===== src/rtl/bcd_count_sequencer.sv =====
// Run-control sequencer for a cascade of BCD digit counters: start/stop/clear
// command handling, ripple-carry digit increment, terminal-count and rollover pulses.
module bcd_count_sequencer #(
    parameter int DIGITS      = 4,
    parameter int AUTO_RELOAD = 0
) (
    input  logic                  clk,
    input  logic                  rst,
    input  logic                  start,
    input  logic                  stop,
    input  logic                  clear,
    input  logic                  tick,
    input  logic [4*DIGITS-1:0]   target,
    output logic [4*DIGITS-1:0]   count,
    output logic [1:0]            state,
    output logic                  busy,
    output logic                  done,
    output logic                  wrap
);

    typedef enum logic [1:0] {
        IDLE = 2'b00,
        RUN  = 2'b01,
        HOLD = 2'b10,
        DONE = 2'b11
    } state_t;

    state_t              cur, state_d;
    logic [4*DIGITS-1:0] cnt_q, cnt_d, inc;
    logic [DIGITS:0]     carry;
    logic                all9, hit;
    logic                done_d, wrap_d;

    // carry[i] is set when every digit below i is 9, so the whole chain updates in one edge
    always_comb begin
        carry[0] = 1'b1;
        inc      = cnt_q;
        for (int unsigned i = 0; i < DIGITS; i++) begin
            if (carry[i])
                inc[4*i +: 4] = (cnt_q[4*i +: 4] == 4'd9) ? 4'd0 : cnt_q[4*i +: 4] + 4'd1;
            carry[i+1] = carry[i] & (cnt_q[4*i +: 4] == 4'd9);
        end
        all9 = carry[DIGITS];
        hit  = (inc == target);
    end

    always_comb begin
        state_d = cur;
        cnt_d   = cnt_q;
        done_d  = 1'b0;
        wrap_d  = 1'b0;
        case (cur)
            IDLE: begin
                if (clear)      cnt_d   = '0;
                else if (start) state_d = RUN;
            end
            RUN: begin
                if (clear) begin
                    state_d = IDLE;
                    cnt_d   = '0;
                end else if (stop) begin
                    state_d = HOLD;
                end else if (tick) begin
                    wrap_d = all9;
                    cnt_d  = inc;
                    if (hit) begin
                        done_d = 1'b1;
                        if (AUTO_RELOAD != 0) cnt_d   = '0;
                        else                  state_d = DONE;
                    end
                end
            end
            HOLD: begin
                if (clear) begin
                    state_d = IDLE;
                    cnt_d   = '0;
                end else if (start) begin
                    state_d = RUN;
                end
            end
            DONE: begin
                if (clear) begin
                    state_d = IDLE;
                    cnt_d   = '0;
                end else if (start) begin
                    state_d = RUN;
                    cnt_d   = '0;
                end
            end
            default: state_d = IDLE;
        endcase
    end

    always_ff @(posedge clk or posedge rst) begin
        if (rst) begin
            cur   <= IDLE;
            cnt_q <= '0;
            busy  <= 1'b0;
            done  <= 1'b0;
            wrap  <= 1'b0;
        end else begin
            cur   <= state_d;
            cnt_q <= cnt_d;
            busy  <= (state_d == RUN);
            done  <= done_d;
            wrap  <= wrap_d;
        end
    end

    assign count = cnt_q;
    assign state = cur;

endmodule

===== config.mk =====
export PLATFORM = asap7
export DESIGN_NAME = bcd_count_sequencer
export DESIGN_NICKNAME = d
export VERILOG_FILES = /design/src/rtl/bcd_count_sequencer.sv
export SDC_FILE = /design/constraint.sdc
export NUM_CORES = 1
export LEC_CHECK = 0
export ABC_AREA = 1
export BUFFER_PORTS_ARGS = -buffer_cell BUFx4_ASAP7_75t_R
export CAP_MARGIN = 20
export CORE_UTILIZATION = 30
export CORNER = BC
export DETAILED_ROUTE_END_ITERATION = 8
export PLACE_DENSITY_LB_ADDON = 0.15
export SETUP_SLACK_MARGIN = 15.0
export SYNTH_ARGS = -nofsm -noshare
export SYNTH_HDL_FRONTEND = slang
export SYNTH_SLANG_ARGS = --single-unit

===== constraint.sdc =====
# times in ps, capacitances in fF
create_clock -name clk -period 280 [get_ports clk]
set_input_delay 56 -clock clk [delete_from_list [all_inputs] [get_ports clk]]
set_output_delay 56 -clock clk [all_outputs]
set_load 2 [all_outputs]

# Word level (Yosys, flattened, before mapping)
# Cells that the tools add are included.
# classes
bitwise_logic	3
n_addsub	4
n_reduce_logical	4
n_eq_ne	13
n_mux	31
# ops
op	n
16-bit 2-to-1 mux	6
16-bit case mux with 3 select lines	1
4-bit 2-to-1 mux	7
4-bit by 1-bit adder with 4-bit output, second input constant	4
16-bit equality test	1
4-bit equality test, second input constant	4
2-bit 2-to-1 mux	7
1-bit 2-to-1 mux	9
3-bit inequality test, second input constant	3
2-bit case mux with 3 select lines	1
2-bit by 1-bit equality test with 1-bit output, second input constant	2
2-bit equality test, second input constant	2
4-bit AND reduction	1
2-bit OR reduction	2
1-bit AND	3
2-bit zero test	1
2-bit by 1-bit inequality test with 1-bit output, second input constant	1
# totals
out_inout_bits	21
in_bits	22
reg_bits	21
wordCells	60

# Longest topological paths before layout
# Gate-level depths: netlist of the first run.
# depth
ltp_word	11
ltp_mapped	15
mapped_depth_nobuf	13

# Worst setup path after synthesis of the first run
# OpenSTA, ideal clock, no wires.
# synth_path
path_type	register -> register
startpoint	register cnt_q[0], in the netlist count[0]
endpoint	register busy
n_path_buf	1
setup_time_ps	14.9
arrival_time_ps	236.9
synth_period_minus_slack_ps	251.8
path_stages_with_launch	14
path_slack_ps	28.2
path_cell_list	DFFASRHQNx1 -> NOR2x2 -> INVx4 -> NOR2x2 -> NAND2x2 -> BUFx6f -> OAI21x1 -> NAND3x1 -> NAND2x1 -> NAND3x1 -> NOR2x1 -> AOI21x1 -> OAI21x1 -> NOR2x2
# synth_via
elab_chain_cells	11
elab_cells_between_ends	15
# synth_lines
element	line_no	text
start, declared	29	logic [4*DIGITS-1:0] cnt_q, cnt_d, inc;
start signal, assigned	103	cnt_q <= cnt_d;
4-bit equality test	40, 41	
1-bit AND (2 in a row)	41	carry[i+1] = carry[i] & (cnt_q[4*i +: 4] == 4'd9);
4-bit 2-to-1 mux	39	if (carry[i])
16-bit equality test *	44	hit = (inc == target);
2-bit 2-to-1 mux *	66	if (hit) begin
2-bit 2-to-1 mux *	63	end else if (tick) begin
2-bit 2-to-1 mux *	61	end else if (stop) begin
2-bit 2-to-1 mux *	58	if (clear) begin
2-bit case mux with 3 select lines *	52	case (cur)
via state_d[1]	28	state_t cur, state_d;
2-bit by 1-bit equality test with 1-bit output *	104	busy <= (state_d == RUN);
end signal, assigned	104	
end, declared	16	output logic busy,
# Mark *: on every way through the listed nets, which the timed path passes. The rest lies on a longest branch.
# A chain may end at the register's enable or synchronous reset.

# Worst setup path in the final report of the first run
# layout_path
startpoint	register cnt_q[4], in the netlist count[4]
endpoint	register busy
# layout_via
elab_chain_cells	11
elab_cells_between_ends	15
# layout_lines
element	line_no
parallel branches: the longest is 4 deep, another holds 4-bit by 1-bit adder with 4-bit output	n/a
16-bit equality test *	44
2-bit 2-to-1 mux *	66
2-bit 2-to-1 mux *	63
2-bit 2-to-1 mux *	61
2-bit 2-to-1 mux *	58
2-bit case mux with 3 select lines *	52
via state_d[1]	28
2-bit by 1-bit equality test with 1-bit output *	104
# Mark *: on every way through the listed nets, which the timed path passes.

==> impl_metrics.yaml, run 1 <==
worst_setup_path:
  cp-start-kind: "flop"
  required_ps: 303
  critPathKind: "flop to flop"
  reg2reg_from: "count[4]"
  r2r_slack_ps: 25
  crit_start: "count[4]"
  crit_arrival_ps: 278
  r2r_cells: 12
  cp-end-kind: "flop"
  rr_endpoint: "busy"
  critPathCapture: "busy"
  critPathMaxFanout: 3
synth:
  netlist_instances: 247
  synth_top_cell_by_area: "DFFASRHQNx1"
  ys.flop_type: "DFFASRHQNx1"
  yosysWarnings: 1
  post-synth-top-count-cell: "INVx1"
  synth.avg_cell_area_um2: 0.123
  ys_seq_area_frac: 0.262
  ys_types: 28
  synth_top_area_frac: 0.262
  async_reset_ff_frac: 1.00
  synth_area_um2: 30.4
  synth_common_cells: "INVx1 (38), NOR2x1 (31), NAND2x1 (29), OAI21x1 (23), DFFASRHQNx1 (21)"
  synth_area_leaders: "DFFASRHQNx1 (26%), NOR2x1 (8.9%), OAI21x1 (8.8%)"
  synth-seq-cells: 21
floorplan:
  die_area_um2: 146
  die_y_um: 12.1
  initial_core_util: 0.313
  die_w_um: 12.1
  io_pins: 43
  rows: 36
  core_um2: 97.1
clocking:
  clock_path_buffers: 2
  htree_levels: 1
  root_buffer: "BUFx2"
  clkTransAtPathRegs_ps: 31
  cts_buffers: 3
  insertion_delay_ps: 37
  post_cts_resized: 0
  cts_tree: "done"
  clock-sinks: 21
timing:
  finalMaxSlewViolations: 0
  fin_worst_skew_ps: 4.44
  min_period_ps: 255
  clock.fmax_mhz: 3930
  finalSetupTns_ps: 0
  maxSlewHeadroom: 0.538
  worstMarginPinSlew_ps: 148
  finalSetupViolations: 0
  fin_crit_sh: 0.909
  rsz0062_at_grt: "no"
  final-hold-violation-count: 0
place:
  io_buffers: 42
  dp_hpwl_um: 534
  dpl_cell_area_um2: 37.6
  gp_congestion: 0.544
route:
  drt_iter0_drc: 26
  wire_per_inst_um: 1.72
  vias_per_cell: 5.88
  num_vias: 2358
  postRouteAntennaNets: 0
  drc: 0
  dr.pass1.iters: 3
  wl_um: 691
power:
  power_leakage_nw: 23.6
  powerDensity_mw_per_mm2: 4800
  finalPower_mw: 0.189
  worst_ir_drop_vdd_v: 0.00180
final_layout:
  multi_input_area_um2: 19.5
  seq_area_um2: 7.96
  fin_area_um2: 39.3
  drive_gt1_frac: 0.304
  fillers: 552
  diodes: 0
  fin_nets: 352
  area_delta_synth_final_pct: 29.3
hold_path:
  hp-class: "primary input to flop"
grt:
  grt_start_max_net_pins: 22
  grt_pass1_wl_um: 1090
  grt_pass1_vias: 2286
  gr-usage-all-layers: 0.0582
  grt_remaining_overflow: 0
run_status:
  outcome: "finished, final reports clean"
job:
  cap_violations: 0
==> critical path, stage by stage (launching register included) <==
cell,delay (ps)
DFFASRHQNx1,59
BUFx3,20
NOR2x1,16
NAND3x1,23
NOR2x1,19
XOR2x2,27
NAND2x1,10
NOR2x1,9
OAI21x1,10
NOR2x1,14
AOI21x1,11
OAI21x1,12
NOR2x2,8
==> cell type report <==
cell class              instances  share of cell area
inverters                      46              0.0586
clock buffers                   4             0.00742
tie cells                      21              0.0234
repair buffers                 63               0.157
well taps                      72              0.0534
flip-flops and latches         21               0.203
multi-input cells             174               0.497
==> flip-flops by register name (all words and copies together), names as in the netlist <==
signal,flops
count,16
done,1
wrap,1
state,2
busy,1
==> timing repair <==
item | in CTS | in global routing
pin swaps | 0 | 3
cloned | 0 | 1
hold buffers | 0 | 0
setup buffers | 6 | 8
endpoints found under the hold margin | 0 | 0
endpoints found under the setup margin | 1 | 2
==> metrics by stage <==
| stage | util | instances | hold WS [ps] | worst slack (ps) |
|---|---|---|---|---|
| finish | 0.405 | 401 | 42.1 | 25.4 |
| detailed placement | 0.388 | 382 | 57.3 | 12.2 |
| global route | 0.405 | 401 | 40.2 | 15.0 |
| floorplan | - | 267 | 56.3 | 28.2 |
| CTS | 0.396 | 392 | 40.5 | 17.2 |
| global placement | 0.388 | 382 | 57.7 | 15.8 |
==> cell families (layout without fill, tap and decap cells) <==
kind of cell,Yosys count,after routing,synth area share
compound gates,60,60,0.220
xor+xnor,11,11,0.0585
buf+inv,52,113,0.0964
flops,21,21,0.262
other cells,1,21,0.00144
simple gates,102,103,0.362
==> worst min path at each step <==
stage	endpoint	startpoint	cells after the start	slack [ps]
2_1_floorplan	state[1]	state[1]	2	56
3_3_place_gp	count[8]	count[8]	2	58
3_5_place_dp	count[8]	count[8]	2	57
4_1_cts	state[1]	clear	3	40
5_1_grt	state[1]	clear	3	40
6_report	state[1]	clear	3	42
==> power by group <==
part	internal, mW	switching (mW)
clock network	0.0192	0.0380
registers	0.0675	0.00246
logic	0.0274	0.0340
total	0.114	0.0745
==> cells in the final DEF, fill, tap and decap left out <==
| master | count |
|---|---|
| BUFx6f | 1 |
| INVx1 | 38 |
| OR3x1 | 2 |
| NAND3x1 | 15 |
| AND3x1 | 7 |
| OAI21x1 | 23 |
| XOR2x1 | 1 |
| BUFx4 | 42 |
| AO32x1 | 13 |
| NOR2x2 | 6 |
| TIEHIx1 | 21 |
| INVx3 | 2 |
| BUFx2 | 4 |
| INVx4 | 2 |
| BUFx3 | 20 |
| NAND2x2 | 6 |
| NOR2x1 | 31 |
| AND5x1 | 2 |
| XOR2x2 | 9 |
| INVx5 | 2 |
| AOI21x1 | 12 |
| XNOR2x2 | 1 |
| DFFASRHQNx1 | 21 |
| INVx2 | 2 |
| NAND2x1 | 30 |
| AND2x2 | 1 |
| OA21x2 | 2 |
| AO21x1 | 10 |
| NOR3x1 | 3 |
==> layer usage <==
metal,wire length [um],GRT usage
M7,0,0
M6,0,0
M5,19,0.0137
M4,54,0.0171
M3,327,0.114
M2,290,0.138
No activity file was read; power rests on OpenSTA's default activity.
==> run 2: changes to the inputs <==
--- a/config.mk
+++ b/config.mk
@@ -6,12 +6,12 @@
 export NUM_CORES = 1
 export LEC_CHECK = 0
 export ABC_AREA = 1
-export BUFFER_PORTS_ARGS = -buffer_cell BUFx4_ASAP7_75t_R
+export BUFFER_PORTS_ARGS = -buffer_cell BUFx2_ASAP7_75t_R
 export CAP_MARGIN = 20
 export CORE_UTILIZATION = 30
 export CORNER = BC
 export DETAILED_ROUTE_END_ITERATION = 8
-export PLACE_DENSITY_LB_ADDON = 0.15
+export PLACE_DENSITY = 0.58
 export SETUP_SLACK_MARGIN = 15.0
 export SYNTH_ARGS = -nofsm -noshare
 export SYNTH_HDL_FRONTEND = slang
==> run 2 against run 1 <==
  * Final cell count shrank 0.25%
  * Global-route usage shrank 0.14 points
  * Register-to-register slack gained 3 ps
  * Clock skew shrank 1.8 ps
  * Wire length shrank 1.2%
  * Design area shrank 2.9%
  * Maximum frequency grew 1.0%
  * Count of clock-buffer cells in the layout is the same
  * Non-clock buffer count is the same
  * Hold slack lost 4.2 ps
  * Combinational power shrank 9.8%
  * Setup slack gained 2.6 ps
  * Critical endpoint unchanged
==> impl_metrics.yaml, run 2 (same netlist as run 1, synthesis figures left out) <==
worst_setup_path:
  cpMostUsedCell: "NOR2x1"
  cp-end-kind: "flop"
  r2r_cells: 13
  crit_path_top_delay_cell: "DFFASRHQNx1"
  reg2reg_from: "count[6]"
  crit_chain: "INVx3, NOR2x1, NAND2x2, NOR2x2, NAND2x2, NAND2x1, AND3x1, NOR2x1, NAND2x1, NOR2x1, AOI21x1, OAI21x1, NOR2x2"
  crit_arrival_ps: 278
  r2r_slack_ps: 28
  rr_endpoint: "busy"
  required_ps: 306
  critPathMaxFanout: 8
  cpLargestDelayFamily: "simple AND/OR/NAND/NOR gates"
  path_buf_inv: 1
  critPathKind: "flop to flop"
  cp-start-kind: "flop"
  cpPeakStageDelay_ps: 59
timing:
  clock.fmax_mhz: 3970
  finalSetupViolations: 0
  finalMaxSlewViolations: 0
  worstMarginPinSlew_ps: 139
  final-hold-violation-count: 0
  fin_crit_sh: 0.900
  rsz0062_at_grt: "no"
  min_period_ps: 252
  maxSlewHeadroom: 0.567
  finalSetupTns_ps: 0
  fin_worst_skew_ps: 2.68
final_layout:
  fin_nets: 351
  largest_register_ffs: 16
  drive_gt1_frac: 0.305
  final_common_cell: "BUFx2"
  seq_area_um2: 7.96
  diodes: 0
  layout_common_cells: "BUFx2 (45), INVx1 (38), NOR2x1 (31)"
  multi_input_area_um2: 19.4
  area_delta_synth_final_pct: 25.5
  fillers: 538
  post-route-util: 0.393
power:
  p_sw_mw: 0.0752
  pwr-share-comb: 0.273
  powerDensity_mw_per_mm2: 5330
  finalPower_mw: 0.203
  internal_power_mw: 0.128
  clockPowerShare: 0.382
  worst_ir_drop_vdd_v: 0.00286
  power_leakage_nw: 22.2
  sw_frac_of_total: 0.370
  seqPwrFrac: 0.345
route:
  wire_per_inst_um: 1.71
  wl_um: 683
  m4WireLength_um: 35
  num_vias: 2367
  drt_iter0_drc: 20
  dr.pass1.iters: 2
  drc: 0
  postRouteAntennaNets: 0
  m3_length_um: 328
  vias_per_cell: 5.92
  wl_m2_um: 301
job:
  cap_violations: 0
hold_path:
  hold_depth: 3
  worst_hold_path.endpoint: "state[1]"
  hp-start: "clear"
  hp-class: "primary input to flop"
grt:
  grt_pass1_vias: 2189
  grt_pass1_wl_um: 1090
  use_m3: 0.110
  grt_start_max_net_pins: 22
  m4_usage: 0.0130
  grt_remaining_overflow: 0
  gr-usage-all-layers: 0.0567
  busiest_layer: "M2"
  grtUsagem2: 0.141
floorplan:
  initial_core_util: 0.313
  die_w_um: 12.1
  rows: 36
  io_pins: 43
  die_area_um2: 146
  die_y_um: 12.1
  core_um2: 97.1
clocking:
  hold_buffers: 0
  insertion_delay_ps: 36
  cts_tree: "done"
  clock_path_buffers: 2
  clkTransAtPathRegs_ps: 29
  htree_levels: 1
  cts_buffers: 3
  root_buffer: "BUFx2"
  clock-sinks: 21
run_status:
  outcome: "finished, final reports clean"
place:
  dp_hpwl_um: 539
  gp_congestion: 0.531
  io_buffers: 42
==> run 2: power groups by stage <==
| stage | clock (mW) | sequential [mW] | combinational [mW] |
|---|---|---|---|
| after floorplan | 0 | 0.0725 | 0.0379 |
| after CTS | 0.0783 | 0.0703 | 0.0559 |
| after global routing | 0.0814 | 0.0704 | 0.0587 |
| after detailed placement | 0 | 0.0724 | 0.0558 |
| final | 0.0776 | 0.0702 | 0.0555 |
| after global placement | 0 | 0.0724 | 0.0556 |
==> run 2: area by class of cell <==
| cell class | count | area share |
|---|---|---|
| multi-input cells | 173 | 0.510 |
| repair buffers | 63 | 0.130 |
| clock buffers | 4 | 0.0119 |
| tie cells | 21 | 0.0241 |
| well taps | 72 | 0.0550 |
| flip-flops and latches | 21 | 0.209 |
| inverters | 46 | 0.0604 |
==> run 2: tightest hold or removal path, stage by stage <==
cell     delay [ps]
BUFx2            12
OR3x1            13
OAI21x1           8
==> run 2: what timing repair did <==
item / CTS / global route
gates resized for setup: 0 / 0
setup buffers: 2 / 10
pin swaps: 0 / 1
endpoints found under the setup margin: 1 / 2
==> run 2: worst max-delay path by stage <==
stage	from	endpoint	slack, ps	cells past startpoint
global route	count[6]	busy	17	13
detailed placement	count[4]	busy	17	13
global placement	count[4]	busy	22	13
floorplan	count[0]	busy	28	13
CTS	count[6]	busy	20	13
finish	count[6]	busy	28	13
==> run 2: per-stage QoR <==
stage	cell area, um2	hold WS (ps)	setup WS (ps)	std cells
2_1_floorplan	31.3	56.3	28.2	267
3_3_place_gp	36.6	57.3	21.6	384
3_5_place_dp	36.6	57.0	16.6	384
4_1_cts	37.3	37.3	20.0	390
5_1_grt	38.1	38.2	17.1	400
6_report	38.1	38.0	28.0	400
==> run 2: per-layer routing <==
metal | up-vias | part of all wire
M1 | 945 | -
M2 | 1316 | 0.44
M3 | 83 | 0.48
M4 | 23 | 0.051
M5 | 0 | 0.026
M6 | 0 | 0
M7 | - | 0
==> run 3: changes to the inputs <==
==> constraint.sdc (replaced) <==
# times in ps, capacitances in fF
create_clock -name clk -period 280 [get_ports clk]
set_input_delay 14 -clock clk [delete_from_list [all_inputs] [get_ports clk]]
set_output_delay 14 -clock clk [all_outputs]
set_load 2 [all_outputs]
==> run 3 against run 2 <==
  * Sequential share of layout area barely moved
  * Count of clock-buffer cells in the layout did not move
  * Total power rose by 0.17%
  * Sequential cell count did not move
  * First-iteration DRC count rose by 20%
  * Setup slack improved by 3.9 ps
  * Combinational power rose by 0.7%
  * Clock skew rose by 0.094 ps
  * Design area rose by 0.15%
  * Core utilization rose by 0.060 points
  * Non-clock buffer count rose by 1
  * Critical endpoint unchanged
  * Largest cell class unchanged
  * Largest power group unchanged
  * Highest routed layer unchanged
==> impl_metrics.yaml, run 3 (same netlist as run 1, synthesis figures left out) <==
route:
  num_vias: 2360
  m3_length_um: 325
  m4WireLength_um: 36
  dr.max_layer_used: "M5"
  postRouteAntennaNets: 0
  drt_iter0_drc: 24
  wl_um: 680
  drc: 0
  dr.pass1.iters: 2
  vias_per_cell: 5.89
  wl_m2_um: 299
  wire_per_inst_um: 1.70
timing:
  fin_worst_skew_ps: 2.78
  finalSetupTns_ps: 0
  maxSlewHeadroom: 0.564
  fin_crit_sh: 0.886
  finalSetupViolations: 0
  final-hold-violation-count: 0
  rsz0062_at_grt: "no"
  min_period_ps: 248
  finalMaxSlewViolations: 0
  worstMarginPinSlew_ps: 139
  clock.fmax_mhz: 4030
hold_path:
  worst_hold_path.endpoint: "count[13]"
  hp-class: "primary input to flop"
  hold_depth: 2
  hp-start: "tick"
worst_setup_path:
  crit_chain: "NOR2x2, INVx4, NOR2x2, BUFx3, NAND2x1, NAND2x1, XNOR2x2, NAND2x1, NOR2x1, NAND2x1, NOR2x1, AOI21x1, OAI21x1, NOR2x2"
  crit_arrival_ps: 274
  cpMostUsedCell: "NAND2x1"
  critPathKind: "flop to flop"
  cp-start-kind: "flop"
  crit_path_top_delay_cell: "DFFASRHQNx1"
  r2r_cells: 14
  cpPeakStageDelay_ps: 54
  critPathMaxFanout: 6
  r2r_slack_ps: 32
  cp-end-kind: "flop"
  reg2reg_from: "count[3]"
  required_ps: 306
  rr_endpoint: "busy"
floorplan:
  initial_core_util: 0.313
  io_pins: 43
  core_um2: 97.1
  rows: 36
  die_w_um: 12.1
  die_area_um2: 146
  die_y_um: 12.1
final_layout:
  layout_common_cells: "BUFx2 (47), INVx1 (38), NOR2x1 (31)"
  drive_gt1_frac: 0.307
  largest_register_ffs: 16
  fin_nets: 352
  area_delta_synth_final_pct: 25.7
  diodes: 0
  final_common_cell: "BUFx2"
place:
  io_buffers: 42
  dp_hpwl_um: 539
  gp_congestion: 0.531
power:
  finalPower_mw: 0.204
  powerDensity_mw_per_mm2: 5330
  internal_power_mw: 0.128
  p_sw_mw: 0.0752
  sw_frac_of_total: 0.369
  seqPwrFrac: 0.345
  clockPowerShare: 0.381
  worst_ir_drop_vdd_v: 0.00286
  pwr-share-comb: 0.275
  power_leakage_nw: 22.3
clocking:
  clock_path_buffers: 2
  clkTransAtPathRegs_ps: 29
  post_cts_resized: 0
  cts_buffers: 3
  cts_tree: "done"
  root_buffer: "BUFx2"
  htree_levels: 1
  insertion_delay_ps: 36
  clock-sinks: 21
grt:
  grt_remaining_overflow: 0
  grt_pass1_vias: 2198
  grt_start_max_net_pins: 22
  grt_pass1_wl_um: 1090
  gr-usage-all-layers: 0.0567
job:
  cap_violations: 0
run_status:
  outcome: "finished, final reports clean"
-- run 3: changes by cell type in the layout (fill, tap and decap cells not counted), sizes merged --
cell,delta
BUF,+1
-- run 3: worst max-delay path, delay by kind of cell (launching register included) --
family	cells	cell delay, ps
buffers and inverters	2	31
flip-flops	1	54
AO/OA/AOI/OAI	2	23
AND/OR/NAND/NOR	9	101
XOR/XNOR	1	26
-- run 3: how the worst max path moves through the flow --
| stage | slack, ps | from | cells after the start | end |
|---|---|---|---|---|
| after floorplan | 28 | count[0] | 13 | busy |
| after global placement | 22 | count[4] | 13 | busy |
| after detailed placement | 17 | count[4] | 13 | busy |
| after CTS | 20 | count[6] | 13 | busy |
| after global routing | 22 | count[3] | 14 | busy |
| final | 32 | count[3] | 14 | busy |
-- run 3: metrics by stage --
step / hold slack, ps / std cells / setup WS, ps / area (um2) / util
2_1_floorplan: 21.4 / 267 / 28.2 / 31.3 / -
3_3_place_gp: 37.6 / 384 / 21.6 / 36.6 / 0.377
3_5_place_dp: 38.7 / 384 / 16.6 / 36.6 / 0.377
4_1_cts: 4.85 / 392 / 20.1 / 37.4 / 0.385
5_1_grt: 3.38 / 401 / 21.7 / 38.2 / 0.393
6_report: 4.69 / 401 / 31.9 / 38.2 / 0.393
-- run 3: final cells by class --
class / instances / area [um2]
Fill cell: 540 / 58.9
Multi-Input combinational cell: 173 / 19.4
Sequential cell: 21 / 7.96
Timing Repair Buffer: 64 / 5.02
Inverter: 46 / 2.30
Tap cell: 72 / 2.10
Tie cell: 21 / 0.919
Clock buffer: 4 / 0.452
-- run 3: layer usage --
metal  up-vias  track usage
M6           0            0
M2        1291        0.141
M7           -            0
M3          97        0.110
M5           0       0.0112
M4          25       0.0130
M1         947            -
-- run 3: what timing repair did --
action | in CTS | in global routing
hold buffers | 2 | 0
setup endpoints to repair | 1 | 2
pin swaps | 0 | 1
hold endpoints to repair | 1 | 0
setup buffers | 2 | 9
-- run 3: power groups by stage --
stage          combinational, mW  sequential (mW)  clock [mW]
3_3_place_gp              0.0556           0.0724           0
2_1_floorplan             0.0379           0.0725           0
3_5_place_dp              0.0558           0.0724           0
4_1_cts                   0.0563           0.0703      0.0783
5_1_grt                   0.0592           0.0704      0.0814
6_report                  0.0559           0.0702      0.0776
